$ cat src/rtl/uart_tx_fifo.sv
// Byte FIFO feeding a UART serializer: buffers core writes and launches one frame at a time
// with a single-cycle start_TX pulse, reporting fill level, overflow and launch-timeout status.
module uart_tx_fifo #(
   parameter int DEPTH_BITS  = 4,
   parameter int ACK_TIMEOUT = 15
) (
   input  logic                  clk,
   input  logic                  sync_reset,
   input  logic                  wr_en,
   input  logic [7:0]            wr_data,
   input  logic                  flush,
   input  logic                  clr_status,
   output logic                  full,
   output logic                  empty,
   output logic [DEPTH_BITS:0]   count,
   output logic                  overflow,
   output logic                  timeout_err,
   output logic                  busy,
   output logic                  start_TX,
   output logic [7:0]            tx_data,
   input  logic                  tx_active,
   output logic [1:0]            o_dbg_state
);

   localparam int                  DEPTH     = 1 << DEPTH_BITS;
   localparam logic [DEPTH_BITS:0] DEPTH_CNT = (DEPTH_BITS + 1)'(DEPTH);
   localparam logic [7:0]          TMO_LAST  = 8'(ACK_TIMEOUT - 1);

   typedef enum logic [1:0] {
      S_IDLE    = 2'd0,
      S_START   = 2'd1,
      S_WAIT_HI = 2'd2,
      S_WAIT_LO = 2'd3
   } state_t;

   state_t                r_state;
   logic [7:0]            r_mem [DEPTH];
   logic [DEPTH_BITS-1:0] r_wr_ptr;
   logic [DEPTH_BITS-1:0] r_rd_ptr;
   logic [DEPTH_BITS:0]   r_count;
   logic [7:0]            r_tmo_cnt;
   logic                  r_overflow;
   logic                  r_timeout_err;
   logic                  r_start_tx;
   logic [7:0]            r_tx_data;

   logic                  w_full;
   logic                  w_empty;
   logic                  w_push;
   logic                  w_pop;
   logic                  w_ovf_set;
   logic                  w_tmo_hit;

   // Handshake: start_TX is high for exactly the S_START cycle and is only raised from S_IDLE
   // with tx_active low; the serializer acknowledges by raising tx_active and ends the frame
   // by dropping it. A launch that never sees tx_active rise is abandoned after ACK_TIMEOUT cycles.
   assign w_full    = (r_count == DEPTH_CNT);
   assign w_empty   = (r_count == '0);
   assign w_push    = wr_en && !w_full && !flush;
   assign w_ovf_set = wr_en && w_full && !flush;
   assign w_pop     = (r_state == S_IDLE) && !w_empty && !tx_active && !flush;
   assign w_tmo_hit = (r_state == S_WAIT_HI) && !tx_active && (r_tmo_cnt == TMO_LAST);

   always_ff @(posedge clk) begin
      if (w_push) begin
         r_mem[r_wr_ptr] <= wr_data;
      end
   end

   always_ff @(posedge clk) begin
      if (sync_reset || flush) begin
         r_wr_ptr <= '0;
         r_rd_ptr <= '0;
         r_count  <= '0;
      end else begin
         if (w_push) begin
            r_wr_ptr <= r_wr_ptr + 1'b1;
         end
         if (w_pop) begin
            r_rd_ptr <= r_rd_ptr + 1'b1;
         end
         case ({w_push, w_pop})
            2'b10:   r_count <= r_count + 1'b1;
            2'b01:   r_count <= r_count - 1'b1;
            default: r_count <= r_count;
         endcase
      end
   end

   always_ff @(posedge clk) begin
      if (sync_reset) begin
         r_state    <= S_IDLE;
         r_start_tx <= 1'b0;
         r_tx_data  <= 8'h00;
         r_tmo_cnt  <= 8'h00;
      end else begin
         r_start_tx <= 1'b0;
         case (r_state)
            S_IDLE: begin
               if (w_pop) begin
                  r_tx_data  <= r_mem[r_rd_ptr];
                  r_start_tx <= 1'b1;
                  r_state    <= S_START;
               end
            end
            S_START: begin
               r_tmo_cnt <= 8'h00;
               r_state   <= S_WAIT_HI;
            end
            S_WAIT_HI: begin
               if (tx_active) begin
                  r_state <= S_WAIT_LO;
               end else if (r_tmo_cnt == TMO_LAST) begin
                  r_state <= S_IDLE;
               end else begin
                  r_tmo_cnt <= r_tmo_cnt + 1'b1;
               end
            end
            S_WAIT_LO: begin
               if (!tx_active) begin
                  r_state <= S_IDLE;
               end
            end
            default: r_state <= S_IDLE;
         endcase
      end
   end

   // Set events take precedence over a same-cycle clear.
   always_ff @(posedge clk) begin
      if (sync_reset) begin
         r_overflow    <= 1'b0;
         r_timeout_err <= 1'b0;
      end else begin
         r_overflow    <= w_ovf_set || (r_overflow && !clr_status);
         r_timeout_err <= w_tmo_hit || (r_timeout_err && !clr_status);
      end
   end

   assign full        = w_full;
   assign empty       = w_empty;
   assign count       = r_count;
   assign overflow    = r_overflow;
   assign timeout_err = r_timeout_err;
   assign busy        = (r_state != S_IDLE) || !w_empty;
   assign start_TX    = r_start_tx;
   assign tx_data     = r_tx_data;
   assign o_dbg_state = r_state;

endmodule
$ cat config.mk
export PLATFORM = ihp-sg13g2
export DESIGN_NAME = uart_tx_fifo
export DESIGN_NICKNAME = d
export VERILOG_FILES = /design/src/rtl/uart_tx_fifo.sv
export SDC_FILE = /design/constraint.sdc
export NUM_CORES = 1
export LEC_CHECK = 0
export BUFFER_PORTS_ARGS = -buffer_cell sg13g2_buf_2
export CAP_MARGIN = 30
export CORE_ASPECT_RATIO = 1.2
export CORE_UTILIZATION = 45
export CTS_BUF_LIST = sg13g2_buf_4
export CTS_CLUSTER_SIZE = 4
export DETAILED_ROUTE_END_ITERATION = 10
export GPL_ROUTABILITY_DRIVEN = 0
export REMOVE_ABC_BUFFERS = 1
export SYNTH_ARGS = -nofsm -noshare
export SYNTH_HDL_FRONTEND = slang
export SYNTH_SLANG_ARGS = --single-unit
export TNS_END_PERCENT = 50
$ cat constraint.sdc
create_clock -name clk -period 1.45 [get_ports clk]
set_input_delay 0.145 -clock clk [delete_from_list [all_inputs] [get_ports clk]]
set_output_delay 0.145 -clock clk [all_outputs]
set_load 0.01 [all_outputs]
==> out/qor.csv <==
metric;value;unit
hold_viol;0;
fillerInstances;1678;
firstDrtPassIters;4;
synth_mux_area_share;24.5;%
fmax;0.740;GHz
worstSkewPairLatency;0.40;ns
coreArea;31600;sq um
cts_buffers;49;
fin_crit_sh;93.3;%
htree_num_levels;5;
worst_ep_arrival_time;1.62;ns
fin_skew;0.0102;ns
p_leak;998;nW
dieHeight;232;um
dp_hpwl;19.2;mm
drtIter0Drc;250;
place_area;16200;sq um
crit_path_start;count[3];
cts_root_buf;buf_4;
finalSetupTns;0;ns
mostFrequentLayoutCells;dfrbpq_1, tiehi, mux2_1, buf_4, buf_1;
worstSetupPathType;reg2reg;
power_frac_seq;69.8;%
clkSinkCount;162;
synth_area_per_cell;22.4;sq um
synth_cell_types;38;
p_int;7.58;mW
start_util;46.3;%
netSwitchingFraction;14.8;%
p_per_area;520;nW/um^2
post_layout_nonfiller_instances;925;
maxCapViolCount;0;
synth-simple-area-share;11.8;%
violations;max-fanout violations;
p_sw;1.32;mW
synth-seq-area-share;54.4;%
place_ws;-0.0104;ns
synth_xor_area_share;0.994;%
ios;35;
num_rows;51;
slew_headroom;85.6;%
antenna_left;0;
grt.overflow.total;0;
drc;0;
hold_start;sync_reset;
worst_path_largest_cell_delay;0.28;ns
postLayoutCoreUtil;54.2;%
die_x;199;um
cts_tree;built;
clockBufferDepth;3;
drv_fanout;1;
wl_per_cell;27.8;um
synthCells;653;
netlist_area;14600;sq um
grt_usage;7.60;%
metal2_length;14.1;mm
nNetsFinal;939;
multiInputGateArea;5840;sq um
end_kind;flop;
dr_wl_metal4;344;um
synth_warnings;1;
required;1.72;ns
nWellTaps;0;
synth-compound-area-share;2.67;%
vias_per_cell;5.90;
hp-class;in2reg;
path_cells;nor4_2, and2_1, nor3_1, nand2_1, buf_8, mux2_1;
port_buffers;34;
clk_pin_slew;0.04;ns
slowest_stage;nor3_1;
wl_metal3;11.3;mm
dp.cells;862;
diodes;0;
finish.instance_area;17100;sq um
p_clk_share;26.2;%
area_growth;17.2;%
ff_latch_area;7940;sq um
synth_comb_area_leader;multiplexers;
finalSetupViolCount;0;
worst_pin_slew;0.362;ns
r2r_start;count[3];
grt_start_max_net_pins;17;
fin_ws;0.0978;ns
fin_crit;1.35;ns
start_kind;flop;
antenna_found_initial;0;
first_global_vias;5889;
ys.flop_type;dfrbpq_1;
ir_drop;10.7;mV
drive_above_1_share;14.3;%
wl;25.7;mm
num_vias;5453;
rsz0062_at_grt;no;
die-area;46300;sq um
outcome;complete, but fails checks;
grt_pass1_wl;40.2;mm
pwr-share-comb;4.0;%
cp_max_fo;6;
ys_seq_elements;162;
slew_violations;0;
metrics by stage:
stage | total power [mW] | hold WS, ns
after floorplan | 6.48 | 0.198
after global placement | 6.61 | 0.298
after detailed placement | 6.62 | 0.301
after CTS | 8.93 | 0.00308
after global routing | 9.18 | 0.0127
final | 8.90 | 0.0448
per-layer routing:
metal	up-vias	share of wire, %	global-route usage [%]
Metal1	2843	-	-
Metal3	81	44	12.1
Metal4	0	1.3	0
Metal2	2529	55	18.9
Metal5	-	0	0
power groups by stage:
stage	clock network [mW]	registers, mW	logic, mW
floorplan	0	6.28	0.205
global placement	0	6.28	0.324
detailed placement	0	6.29	0.330
CTS	2.37	6.21	0.350
global route	2.57	6.21	0.396
finish	2.33	6.22	0.355
area by class of cell:
class	instances	share of cell area [%]
repair buffers	129	8.06
clock inverters	2	0.0636
inverters	10	0.318
tie cells	162	6.87
flip-flops and latches	162	46.4
clock buffers	49	4.16
multi-input cells	411	34.1
Yosys cell counts (2+ instances only):
cell type / count / area share (%)
dfrbpq_1: 162 / 54
mux2_1: 155 / 19
buf_1: 36 / 1.8
nor2_1: 35 / 1.7
nand3_1: 30 / 1.9
nand2_1: 26 / 1.3
a21oi_1: 16 / 0.99
mux4_1: 16 / 4.2
nand4_1: 16 / 1.2
nor2b_1: 15 / 0.93
and2_1: 13 / 0.81
buf_2: 13 / 0.81
nand3b_1: 13 / 1.1
nor3_1: 12 / 0.75
buf_4: 10 / 0.99
buf_8: 10 / 1.6
inv_1: 10 / 0.37
o21ai_1: 9 / 0.56
mux2_2: 8 / 1.1
nor4_1: 7 / 0.52
a221oi_1: 6 / 0.60
nand2b_1: 6 / 0.37
xnor2_1: 6 / 0.60
xor2_1: 4 / 0.40
a21o_1: 2 / 0.17
a21oi_2: 2 / 0.20
a22oi_1: 2 / 0.15
and3_1: 2 / 0.17
nor3_2: 2 / 0.22
flip-flops by register name, summed over array words and instances (netlist names), 2 cells and up:
signal,flops
r_rd_ptr,4
r_tmo_cnt,8
count,5
tx_data,8
r_mem,128
r_wr_ptr,4
o_dbg_state,2
worst max-delay path: cells and delay by family (launching register included):
family	cells	cell delay, ns
DFF	1	0.20
muxes	1	0.13
buffers and inverters	1	0.16
and+or+nand+nor	4	0.74
final timing paths:
| check | endpoint | slack [ns] | depth (start not counted) |
|---|---|---|---|
| worst min register to register | tx_data[3] | 0.31 | 2 |
| worst max register to register | r_mem[6][0] | 0.1 | 6 |
| worst max-delay path | r_mem[6][0] | 0.1 | 6 |
| worst min-delay path | count[0] | 0.04 | 3 |
cells by family (layout without fill, tap and decap cells):
family | count (synthesis) | after routing
mux | 179 | 179
flops | 162 | 162
simple gates | 185 | 185
xor+xnor | 10 | 10
buf+inv | 79 | 190
compound gates | 37 | 37
other cells | 1 | 162
repair_timing:
action / 4_1_cts / 5_1_grt
setup endpoints to repair: 8 / 0
setup buffers: 1 / 0
hold buffers: 10 / 1
endpoints found under the hold margin: 25 / 3
gates resized for setup: 0 / 0
Note: power is estimated with default switching activity, not from simulation.
